**config.mk**
```make
export PLATFORM = asap7
export DESIGN_NAME = video_pattern_gen
export DESIGN_NICKNAME = d
export VERILOG_FILES = /design/src/rtl/video_pattern_gen.sv
export SDC_FILE = /design/constraint.sdc
export NUM_CORES = 1
export LEC_CHECK = 0
export BUFFER_PORTS_ARGS = -buffer_cell BUFx2_ASAP7_75t_R
export CORE_ASPECT_RATIO = 1.4
export CORE_MARGIN = 1
export CORE_UTILIZATION = 62
export CORNER = BC
export DETAILED_ROUTE_END_ITERATION = 12
export GPL_ROUTABILITY_DRIVEN = 0
export GPL_TIMING_DRIVEN = 0
export PLACE_DENSITY_LB_ADDON = 0.08
export SLEW_MARGIN = 10
export SYNTH_ARGS = -nofsm -noshare
export SYNTH_HDL_FRONTEND = slang
export SYNTH_SLANG_ARGS = --single-unit
```
**constraint.sdc**
```tcl
# times in ps, capacitances in fF
create_clock -name I_CLK -period 782 [get_ports I_CLK]
set_input_delay 117.3 -clock I_CLK [delete_from_list [all_inputs] [get_ports I_CLK]]
set_output_delay 117.3 -clock I_CLK [all_outputs]
set_load 2 [all_outputs]
```
**src/rtl/video_pattern_gen.sv**
```systemverilog
// video_pattern_gen
//   Multi-mode video test-pattern generator in the pixel-clock domain. Takes the
//   hdmi core's current pixel coordinate and produces a registered RGB colour one
//   cycle later. Mode, animation shift and frame count update only at frame start
//   (I_CX==0 && I_CY==0); the pixel at frame start still uses the old mode/shift.
//
//   Ports
//     I_CLK          pixel clock
//     I_RESET_N      synchronous active-low reset
//     I_CX, I_CY     current pixel column / line (CW bits)
//     I_MODE         requested pattern mode, sampled at frame start
//     I_SHIFT_STEP   per-frame animation increment
//     I_FREEZE       1 = hold the animation shift
//     O_R, O_G, O_B  pixel colour (BPC bits each)
//     O_MODE         mode currently applied
//     O_FRAME_CNT    frame starts seen since reset (wraps)
//
//   Build option: define PATTGEN_AUTOCYCLE_EN to make mode 7 an auto-cycle through
//   modes 0..6, AUTO_FRAMES frames each. Without it, mode 7 is solid black.
module video_pattern_gen #(
  parameter int H_ACTIVE     = 720,
  parameter int V_ACTIVE     = 480,
  parameter int CW           = 10,
  parameter int BPC          = 8,
  parameter int CHECKER_LOG2 = 5
`ifdef PATTGEN_AUTOCYCLE_EN
  ,
  parameter int AUTO_FRAMES  = 120
`endif
) (
  input  logic           I_CLK,
  input  logic           I_RESET_N,
  input  logic [CW-1:0]  I_CX,
  input  logic [CW-1:0]  I_CY,
  input  logic [2:0]     I_MODE,
  input  logic [BPC-1:0] I_SHIFT_STEP,
  input  logic           I_FREEZE,
  output logic [BPC-1:0] O_R,
  output logic [BPC-1:0] O_G,
  output logic [BPC-1:0] O_B,
  output logic [2:0]     O_MODE,
  output logic [15:0]    O_FRAME_CNT
);

  localparam logic [CW-1:0]   H_ACT  = CW'(H_ACTIVE);
  localparam logic [CW-1:0]   V_ACT  = CW'(V_ACTIVE);
  localparam logic [CW-1:0]   H_LAST = CW'(H_ACTIVE - 1);
  localparam logic [CW-1:0]   V_LAST = CW'(V_ACTIVE - 1);
  localparam logic [CW+2:0]   H_DIV  = (CW+3)'(H_ACTIVE);

  logic [BPC-1:0] r_q, g_q, b_q, r_d, g_d, b_d;
  logic [2:0]     mode_q, mode_d;
  logic [BPC-1:0] shift_q, shift_d;
  logic [15:0]    fcnt_q, fcnt_d;

`ifdef PATTGEN_AUTOCYCLE_EN
  localparam int            ACW       = (AUTO_FRAMES > 1) ? $clog2(AUTO_FRAMES) : 1;
  localparam logic [ACW-1:0] AUTO_LAST = ACW'(AUTO_FRAMES - 1);

  // auto_on_q remembers that mode 7 was already requested at the previous
  // frame start, so a fresh entry restarts the cycle at mode 0.
  logic           auto_on_q, auto_on_d;
  logic [ACW-1:0] auto_cnt_q, auto_cnt_d;
`endif

  logic           fs;
  logic           active, border, border_en, chk;
  logic [2:0]     bar_i;
  logic [BPC-1:0] cx_t, cy_t;

  assign fs   = (I_CX == '0) && (I_CY == '0);
  assign cx_t = I_CX[BPC-1:0];
  assign cy_t = I_CY[BPC-1:0];

  // Frame-synchronous state: mode, animation shift, frame counter.
  always_comb begin
    mode_d  = mode_q;
    shift_d = shift_q;
    fcnt_d  = fcnt_q;
`ifdef PATTGEN_AUTOCYCLE_EN
    auto_on_d  = auto_on_q;
    auto_cnt_d = auto_cnt_q;
`endif
    if (fs) begin
      if (!I_FREEZE) shift_d = shift_q + I_SHIFT_STEP;
      fcnt_d = fcnt_q + 16'd1;
`ifdef PATTGEN_AUTOCYCLE_EN
      if (I_MODE == 3'd7) begin
        auto_on_d = 1'b1;
        if (!auto_on_q) begin
          mode_d     = 3'd0;
          auto_cnt_d = '0;
        end else if (auto_cnt_q == AUTO_LAST) begin
          mode_d     = (mode_q == 3'd6) ? 3'd0 : mode_q + 3'd1;
          auto_cnt_d = '0;
        end else begin
          auto_cnt_d = auto_cnt_q + ACW'(1);
        end
      end else begin
        auto_on_d  = 1'b0;
        auto_cnt_d = '0;
        mode_d     = I_MODE;
      end
`else
      mode_d = I_MODE;
`endif
    end
  end

  // Pixel colour, computed from the mode/shift in force before any frame-start update.
  always_comb begin
    active    = (I_CX < H_ACT) && (I_CY < V_ACT);
    border    = (I_CX == '0) || (I_CY == '0) || (I_CX == H_LAST) || (I_CY == V_LAST);
    border_en = !((mode_q == 3'd3) || (mode_q == 3'd4) || (mode_q == 3'd7));
    bar_i     = 3'(({3'b000, I_CX} << 3) / H_DIV);
    chk       = I_CX[CHECKER_LOG2] ^ I_CY[CHECKER_LOG2] ^ shift_q[BPC-1];
    r_d = '0;
    g_d = '0;
    b_d = '0;
    case (mode_q)
      3'd0: begin
        r_d = cx_t + shift_q;
        g_d = cy_t + shift_q;
        b_d = cx_t + cy_t - shift_q;
      end
      3'd1: begin
        r_d = {BPC{~bar_i[1]}};
        g_d = {BPC{~bar_i[2]}};
        b_d = {BPC{~bar_i[0]}};
      end
      3'd2: begin
        r_d = {BPC{chk}};
        g_d = {BPC{chk}};
        b_d = {BPC{chk}};
      end
      3'd3: begin
        r_d = '1;
        g_d = '1;
        b_d = '1;
      end
      3'd5: begin
        r_d = cx_t + shift_q;
        g_d = cx_t + shift_q;
        b_d = cx_t + shift_q;
      end
      3'd6: begin
        r_d = cy_t + shift_q;
        g_d = cy_t + shift_q;
        b_d = cy_t + shift_q;
      end
      default: begin
        r_d = '0;
        g_d = '0;
        b_d = '0;
      end
    endcase
    if (border && border_en) begin
      r_d = '1;
      g_d = '1;
      b_d = '1;
    end
    if (!active) begin
      r_d = '0;
      g_d = '0;
      b_d = '0;
    end
  end

  always_ff @(posedge I_CLK) begin
    if (!I_RESET_N) begin
      r_q     <= '0;
      g_q     <= '0;
      b_q     <= '0;
      mode_q  <= '0;
      shift_q <= '0;
      fcnt_q  <= '0;
`ifdef PATTGEN_AUTOCYCLE_EN
      auto_on_q  <= 1'b0;
      auto_cnt_q <= '0;
`endif
    end else begin
      r_q     <= r_d;
      g_q     <= g_d;
      b_q     <= b_d;
      mode_q  <= mode_d;
      shift_q <= shift_d;
      fcnt_q  <= fcnt_d;
`ifdef PATTGEN_AUTOCYCLE_EN
      auto_on_q  <= auto_on_d;
      auto_cnt_q <= auto_cnt_d;
`endif
    end
  end

  assign O_R         = r_q;
  assign O_G         = g_q;
  assign O_B         = b_q;
  assign O_MODE      = mode_q;
  assign O_FRAME_CNT = fcnt_q;

endmodule

```
==> Yosys cells after proc, flatten, opt, wreduce, memory -nomap -nowiden <==
Index checks and enable logic that the tools add are counted.
{ "word_totals": {"register_bits": 51, "in_bits": 34, "out_inout_bits": 43, "word_cells": 52} }
{ "op_classes": {"addsub": 6, "div_mod_pow": 1, "n_lt_le_gt_ge": 2, "n_eq_ne": 9, "mux": 6, "bitwise_logic": 6, "reduce_logical": 16} }
{ "ops": {"columns": ["op", "count"], "rows": [
  ["one-hot mux 8 bit (5 select lines)", 2],
  ["one-hot mux 8 bit (6 select lines)", 1],
  ["adder 8 bit", 4],
  ["two-way mux 8 bit", 3],
  ["zero test 10 bit", 2],
  ["adder 16 x 1 -> 16 bit, second input constant", 1],
  ["divider 13 x 10 -> 13 bit, second input constant", 1],
  ["equality test 3 bit, second input constant", 4],
  ["equality test 10 bit, second input constant", 1],
  ["equality test 10 x 9 -> 1 bit, second input constant", 1],
  ["< comparator 10 bit, second input constant", 1],
  ["< comparator 10 x 9 -> 1 bit, second input constant", 1],
  ["subtractor 8 bit", 1],
  ["equality test 3 x 2 -> 1 bit, second input constant", 2],
  ["logical OR 1 bit", 5],
  ["NOT 1 bit", 4],
  ["AND reduction 2 bit", 2],
  ["OR reduction 2 bit", 2],
  ["equality test 3 x 1 -> 1 bit, second input constant", 1],
  ["logical AND 1 bit", 3],
  ["zero test 3 bit", 1],
  ["bitwise XOR 1 bit", 2],
  ["zero test 1 bit", 1]
]} }

==> Logic depth before layout (Yosys ltp) <==
Gate-level depths: netlist (run 1).
{ "depth": {"ltp_word": 6, "mapped_depth": 20, "ltp_nobuf": 19} }

==> Least setup slack after synthesis (run 1) <==
OpenSTA, ideal clock, no wires.
{ "synth_path": {"kind": "in2reg", "from": "input I_CX[1]", "to": "register b_q[7], in the netlist O_B[7]", "setup_time_ps": 12.7, "arrival_time_ps": 464.0, "required_time_ps": 769.3, "slack_ps": 305.3, "cell_stages": 17, "n_path_buf": 0, "cell_sequence": "INVx1 -> FAx1 -> OA21x2 -> OA21x2 -> FAx1 -> FAx1 -> FAx1 -> INVx1 -> FAx1 -> FAx1 -> XOR2x2 -> XNOR2x2 -> XNOR2x2 -> AO21x1 -> AOI211x1 -> AND2x2 -> AOI221x1"} }
{ "synth_via": {"elab_chain_cells": 6, "elab_cells_between_ends": 16, "cone_classes": "add/sub: 3; div: 1; order compare: 1; eq/ne: 1; mux: 2; bitwise: 1; reduce/logical: 7"} }
{ "synth_lines": {"columns": ["element", "line_no", "source"], "rows": [
  ["start: declaration", "33", "input logic [CW-1:0] I_CX,"],
  ["branches (longest 6 deep; another with divider 13 x 10 -> 13 bit)", null, null],
  ["end signal: assignment", "173", "b_q <= '0;"],
  ["end signal: assignment", "184", "b_q <= b_d;"],
  ["end: declaration", "51", "logic [BPC-1:0] r_q, g_q, b_q, r_d, g_d, b_d;"]
]} }
Parallel ways; which one is timed is not known.
A chain may end at the register's enable or synchronous reset.

==> Worst setup path in the final report (run 1) <==
Ends and elaborated chain as after synthesis.

==> results of run 1 <==
report_power, final:
| group | leakage, nW | internal [mW] | switching [mW] | total (mW) |
|---|---|---|---|---|
| sequential | 8.38 | 0.101 | 0.000626 | 0.102 |
| combinational | 34.8 | 0.0338 | 0.0376 | 0.0714 |
| clock | 0.473 | 0.0178 | 0.0306 | 0.0484 |
layout make-up:
cell class                      count  area, µm²
Multi-Input combinational cell    323      38.43
Fill cell                         531      25.09
Sequential cell                    51      14.87
Timing Repair Buffer               74      5.395
Inverter                           97      4.257
Tap cell                           84      2.449
Buffer                             25      1.925
Clock buffer                        6     0.5832
Clock inverter                      1    0.07290
routing by layer:
layer	share of wire	wire [µm]	up-vias	GRT usage
M2	0.30	357	2472	0.1762
M7	0	0	-	0
M3	0.55	663	323	0.2571
M6	0	0	0	0
M5	0.043	52	0	0.03802
M4	0.11	127	62	0.03834
M1	-	-	1785	-
synth_stat cells (all sizes together):
| cell type | number |
|---|---|
| NOR2 | 12 |
| FA | 29 |
| AO21 | 15 |
| AO32 | 8 |
| BUF | 25 |
| AND4 | 5 |
| OAI22 | 11 |
| OA211 | 15 |
| AND3 | 36 |
| NAND2 | 30 |
| AND5 | 3 |
| XOR2 | 4 |
| AO22 | 1 |
| OR5 | 2 |
| AND2 | 18 |
| OR4 | 11 |
| AO211 | 2 |
| OA222 | 1 |
| AOI211 | 1 |
| OA31 | 1 |
| OR2 | 12 |
| OAI21 | 7 |
| OA21 | 30 |
| AOI221 | 5 |
| INV | 97 |
| XNOR2 | 12 |
| OA33 | 1 |
| NOR3 | 1 |
| AO31 | 5 |
| OR3 | 21 |
| OA22 | 8 |
| DFFHQN | 51 |
| AOI22 | 1 |
| AO221 | 6 |
| AOI21 | 9 |
logic make-up (layout without fill, tap and decap cells):
group	Yosys count	count (layout)	synth area share
AOI/OAI and AO/OA	127	127	0.2725
xor gates and xnor gates	16	16	0.04363
adders and majority gates	29	29	0.09951
buffers and inverters	122	203	0.1039
DFF	51	51	0.2500
and+or+nand+nor	151	151	0.2304
flip-flops by register name, indices dropped and copies added (netlist names):
| signal | flops |
|---|---|
| O_FRAME_CNT | 16 |
| O_B | 8 |
| O_G | 8 |
| O_R | 8 |
| shift_q | 8 |
| O_MODE | 3 |
worst reg2reg max path, stage delays in order (launching register included):
cell	delay, ps
DFFHQNx1	37
INVx1	32
FAx1	69
OA21x2	24
OA21x2	18
FAx1	20
FAx1	25
FAx1	22
INVx1	13
FAx1	23
FAx1	21
XOR2x2	28
XNOR2x2	25
XNOR2x2	20
AO21x1	14
AOI211x1	11
AND2x2	20
AOI221x1	10
how the worst max path moves through the flow:
stage | start | end | slack (ps)
CTS | I_CX[1] | O_B[7] | 313
finish | I_CX[1] | O_B[7] | 312
global route | I_CX[1] | O_B[7] | 301
floorplan | I_CX[1] | O_B[7] | 305
detailed placement | I_CX[1] | O_B[7] | 264
global placement | I_CX[1] | O_B[7] | 268
per-stage QoR:
step,setup WS (ps),utilization,instance area (µm²),std cells
after floorplan,305.3,-,59.49,496
after global placement,267.9,0.7234,67.33,654
after detailed placement,264.5,0.7234,67.33,654
after CTS,312.8,0.7304,67.99,661
after global routing,300.5,0.7304,67.99,661
final,312.4,0.7304,67.99,661
==> impl_metrics.env, run 1 <==
export IMPL_row_count=42
export IMPL_cpPeakStageDelay_ps=54
export IMPL_status="finished, final reports clean"
export IMPL_ant_nets=0
export IMPL_hp_start="O_FRAME_CNT[6]"
export IMPL_diodes=0
export IMPL_rsz0062_at_grt="no"
export IMPL_relSlewSlack=0.6901
export IMPL_grt_pass1_wl_um=1929
export IMPL_die_w_um=10.28
export IMPL_numCtsBuffers=5
export IMPL_io_buffers=74
export IMPL_synth_cells=496
export IMPL_hold_end="O_FRAME_CNT[6]"
export IMPL_hold_path_depth=2
export IMPL_syn_to_final_growth_pct=14.29
export IMPL_crit_required_ps=813
export IMPL_clk_pin_slew_worst_paths_ps=20
export IMPL_finalSetupViolCount=0
export IMPL_maxCapViolations=0
export IMPL_syn_area_per_cell_um2=0.1199
export IMPL_final_common_cell="BUFx2"
export IMPL_crit_family="adder cells"
export IMPL_finClkSkew_ps=2.896
export IMPL_hpwl_um=1035
export IMPL_cts_tree="done"
export IMPL_cts_sinks=51
export IMPL_arrival_ps=500
export IMPL_final_cell_mix="97 x BUFx2, 96 x INVx1, 51 x DFFHQNx1"
export IMPL_drv_slew=0
export IMPL_cts_hold_buf=0
export IMPL_startpoint_type="primary input"
export IMPL_power_density_nw_per_um2=3257
export IMPL_vias=4642
export IMPL_start_util=0.6391
export IMPL_die_area_um2=139.7
export IMPL_fp_dieH_um=13.59
export IMPL_finalPower_uw=221.5
export IMPL_critPathKind="in2reg"
export IMPL_peakVddDrop_v=0.001560
export IMPL_hold_path_class="reg2reg"
export IMPL_pin_count=77
export IMPL_grt_max_degree=15
export IMPL_tightestPinTransition_ps=99.15
export IMPL_endpoint_kind="flip-flop"
export IMPL_fin_crit_sh=0.6005
export IMPL_synth_seq_cells=51
export IMPL_hold_slack_ps=47.64
export IMPL_htree_levels=2
export IMPL_yosys_warnings=1
export IMPL_yosysSeqAreaShare=0.2500
export IMPL_netlist_area_leader_share=0.2500
export IMPL_grt_usage=0.1058
export IMPL_fmax_ghz=2.130
export IMPL_overflow=0
export IMPL_p_leak_nw=43.64
export IMPL_core_area_um2=93.08
export IMPL_post_route_min_period_ps=469.6
export IMPL_finalSetupTns_ps=0
export IMPL_drc=0
export IMPL_clockRootBuffer="BUFx4"
export IMPL_slowest_stage="FAx1"
export IMPL_syn_nets=559
export IMPL_worst_path_most_repeated_cell="FAx1"
export IMPL_worstPathCellList="BUFx2 -> INVx1 -> FAx1 -> OA21x2 -> OA21x2 -> FAx1 -> FAx1 -> FAx1 -> INVx1 -> FAx1 -> FAx1 -> XOR2x2 -> XNOR2x2 -> XNOR2x2 -> AO21x1 -> AOI211x1 -> AND2x2 -> AOI221x1"
export IMPL_wl_per_cell_um=1.815
export IMPL_clock_path_buffers=2
export IMPL_via_per_inst=7.023
export IMPL_synth_top_cell_by_area="DFFHQNx1"
export IMPL_path_buf_inv=3
export IMPL_clk_latency_ps=44
export IMPL_synth_area_leaders="DFFHQNx1 25%, FAx1 10%, INVx1 7.1%"
export IMPL_grt_pass1_vias=4404
export IMPL_cts_resized=0
export IMPL_rr_startpoint="shift_q[1]"
export IMPL_hold_viol=0
export IMPL_synth_area_um2=59.49
export IMPL_rr_worst_depth=17
export IMPL_synth_cell_types=41
export IMPL_r2r_end="O_B[7]"
export IMPL_cts_setup_buffers=0
export IMPL_critical_path_peak_fanout=5
export IMPL_rrSetupSlack_ps=338
export IMPL_layout_drive_gt1_share=0.3761
export IMPL_routed_wl_um=1200
export IMPL_drtIter0Drc=135
export IMPL_drt_pass1_iter_count=4
export IMPL_crit_cells=18
export IMPL_fin_nets=640
Power figures use the tool's default switching activity.
==> run 2: changes to the inputs <==
Settings changed: ABC_AREA set to 1, CORE_UTILIZATION 62 to 52.
Clock period 782 ps to 420 ps, I/O delays scaled along.
==> run 2 against run 1 <==
Clock-buffer cell count unchanged. Cell count is 5.3% higher. Critical path depth down 4. Non-clock buffer count shrank 12. Core utilization shrank 11 points. Critical endpoint is now O_B[6].
==> impl_metrics.env, run 2 <==
export IMPL_hpwl_um=1001
export IMPL_syn_to_final_growth_pct=15.45
export IMPL_largest_reg_flops=16
export IMPL_die_w_um=11.08
export IMPL_grt_pass1_vias=4267
export IMPL_hold_viol=0
export IMPL_clock_path_buffers=2
export IMPL_synth_cells=522
export IMPL_yosysSeqAreaShare=0.2477
export IMPL_ys_flop_type="DFFHQNx1"
export IMPL_clockRootBuffer="BUFx4"
export IMPL_finClkSkew_ps=4.894
export IMPL_hp_start="I_MODE[1]"
export IMPL_synth_seq_cells=51
export IMPL_routed_wl_um=1118
export IMPL_finalSetupTns_ps=0
export IMPL_maxCapViolations=0
export IMPL_fmax_ghz=2.494
export IMPL_diodes=0
export IMPL_cts_tree="done"
export IMPL_wl_per_cell_um=1.606
export IMPL_drtIter0Drc=83
export IMPL_synth_most_common_cell="INVx1"
export IMPL_fin_nets=666
export IMPL_cts_resized=0
export IMPL_async_reset_ff_frac=0
export IMPL_synth_area_um2=60.04
export IMPL_synth_cell_types=34
export IMPL_rsz0062_at_grt="no"
export IMPL_wl_m2_um=351
export IMPL_netlist_area_leader_share=0.2477
export IMPL_rr_startpoint="shift_q[1]"
export IMPL_synth_area_leaders="DFFHQNx1 25%, FAx1 9.9%, INVx1 9.0%"
export IMPL_cts_hold_buf=0
export IMPL_row_count=46
export IMPL_yosys_warnings=1
export IMPL_ant_nets=0
export IMPL_drt_pass1_iter_count=3
export IMPL_grt_pass1_wl_um=1854
export IMPL_final_cells=696
export IMPL_numCtsBuffers=5
export IMPL_drc=0
export IMPL_clk_pin_slew_worst_paths_ps=26
export IMPL_endpoint_kind="flip-flop"
export IMPL_critical_path_peak_fanout=4
export IMPL_synth_top_cell_by_area="DFFHQNx1"
export IMPL_post_route_min_period_ps=401.0
export IMPL_synthTopCellsByCount="124 x INVx1, 51 x DFFHQNx1, 46 x AOI21x1"
export IMPL_final_common_cell="INVx1"
export IMPL_overflow=0
export IMPL_layout_drive_gt1_share=0.2897
export IMPL_fin_crit_sh=0.9547
export IMPL_dp_cells=688
export IMPL_pin_count=77
export IMPL_arrival_ps=435
export IMPL_via_per_inst=5.957
export IMPL_nFillCells=663
export IMPL_hold_path_class="in2reg"
export IMPL_finalPower_uw=450.5
export IMPL_grt_max_degree=19
export IMPL_grt_usage=0.08746
export IMPL_start_util=0.5361
export IMPL_core_area_um2=112.0
export IMPL_cts_setup_buffers=0
export IMPL_syn_nets=585
export IMPL_crit_required_ps=454
export IMPL_m4WireLength_um=82
export IMPL_critPathKind="reg2reg"
export IMPL_wl_m3_um=634
export IMPL_status="finished, final reports clean"
export IMPL_power_density_nw_per_um2=6500
export IMPL_io_buffers=74
export IMPL_fp_dieH_um=14.71
export IMPL_syn_area_per_cell_um2=0.1150
export IMPL_relSlewSlack=0.7916
export IMPL_peakVddDrop_v=0.002350
export IMPL_finalSetupViolCount=0
export IMPL_startpoint_type="flip-flop"
export IMPL_htree_levels=2
export IMPL_p_leak_nw=43.70
export IMPL_die_area_um2=163.0
export IMPL_clk_latency_ps=47
export IMPL_tightestPinTransition_ps=66.68
export IMPL_vias=4146
export IMPL_startpoint="shift_q[1]"
export IMPL_cts_sinks=51
export IMPL_final_cell_mix="124 x INVx1, 86 x BUFx2, 51 x DFFHQNx1"
export IMPL_drv_slew=0
run 2: cells by family (layout without fill, tap and decap cells):
kind of cell               count (synthesis)  after routing  share of synthesized area
AOI/OAI and AO/OA                        119            119                     0.2312
xor gates and xnor gates                  24             24                    0.06411
DFF                                       51             51                     0.2477
and+or+nand+nor                          156            156                     0.2441
buffers and inverters                    143            225                     0.1144
adders and majority gates                 29             29                    0.09859
run 2: path summary, 6_finish.rpt:
check	end	slack (ps)	depth (start not counted)
setup / recovery	O_B[6]	19	14
hold / removal	O_MODE[1]	30	2
setup reg to reg	O_B[6]	19	14
hold reg to reg	shift_q[4]	37	1
run 2: worst max-delay path, stage by stage (launching register included):
cell and delay [ps]:
DFFHQNx1 44, INVx1 32, FAx1 54, XNOR2x2 33, AND2x2 17, AO21x1 19
FAx1 22, FAx1 26, FAx1 21, INVx1 13, FAx1 23, FAx1 37
AO221x1 25, NOR2x1 11, AOI21x1 9
run 2: routing by layer:
metal,share of wire,GRT usage
M4,0.073,0.02815
M2,0.31,0.1517
M7,0,0
M6,0,0
M3,0.57,0.2100
M5,0.044,0.02922
run 2: final cells by class:
cell class | count | area (µm²) | share of cell area
flip-flops and latches | 51 | 14.87 | 0.2146
multi-input cells | 328 | 38.30 | 0.5526
clock inverters | 2 | 0.2479 | 0.003576
repair buffers | 74 | 5.395 | 0.07783
well taps | 92 | 2.683 | 0.03870
plain buffers | 13 | 1.050 | 0.01515
clock buffers | 6 | 0.9477 | 0.01367
inverters | 130 | 5.817 | 0.08393
run 2: where the power goes:
| group | switching (mW) | total [mW] | internal (mW) | leakage, nW |
|---|---|---|---|---|
| Combinational | 0.0725 | 0.127 | 0.0543 | 34.3 |
| Clock | 0.0693 | 0.135 | 0.0657 | 1.05 |
| Sequential | 0.00113 | 0.189 | 0.187 | 8.38 |
| Total | 0.143 | 0.451 | 0.307 | 43.7 |
run 2: per-stage QoR:
step	hold WS, ps	setup slack, ps	area [µm²]	util
3_3_place_gp	35.86	7.631	68.12	0.6082
4_1_cts	29.14	19.56	69.31	0.6188
2_1_floorplan	35.12	44.53	60.04	-
3_5_place_dp	36.20	6.160	68.12	0.6082
6_report	30.09	19.04	69.31	0.6188
5_1_grt	29.37	6.490	69.31	0.6188
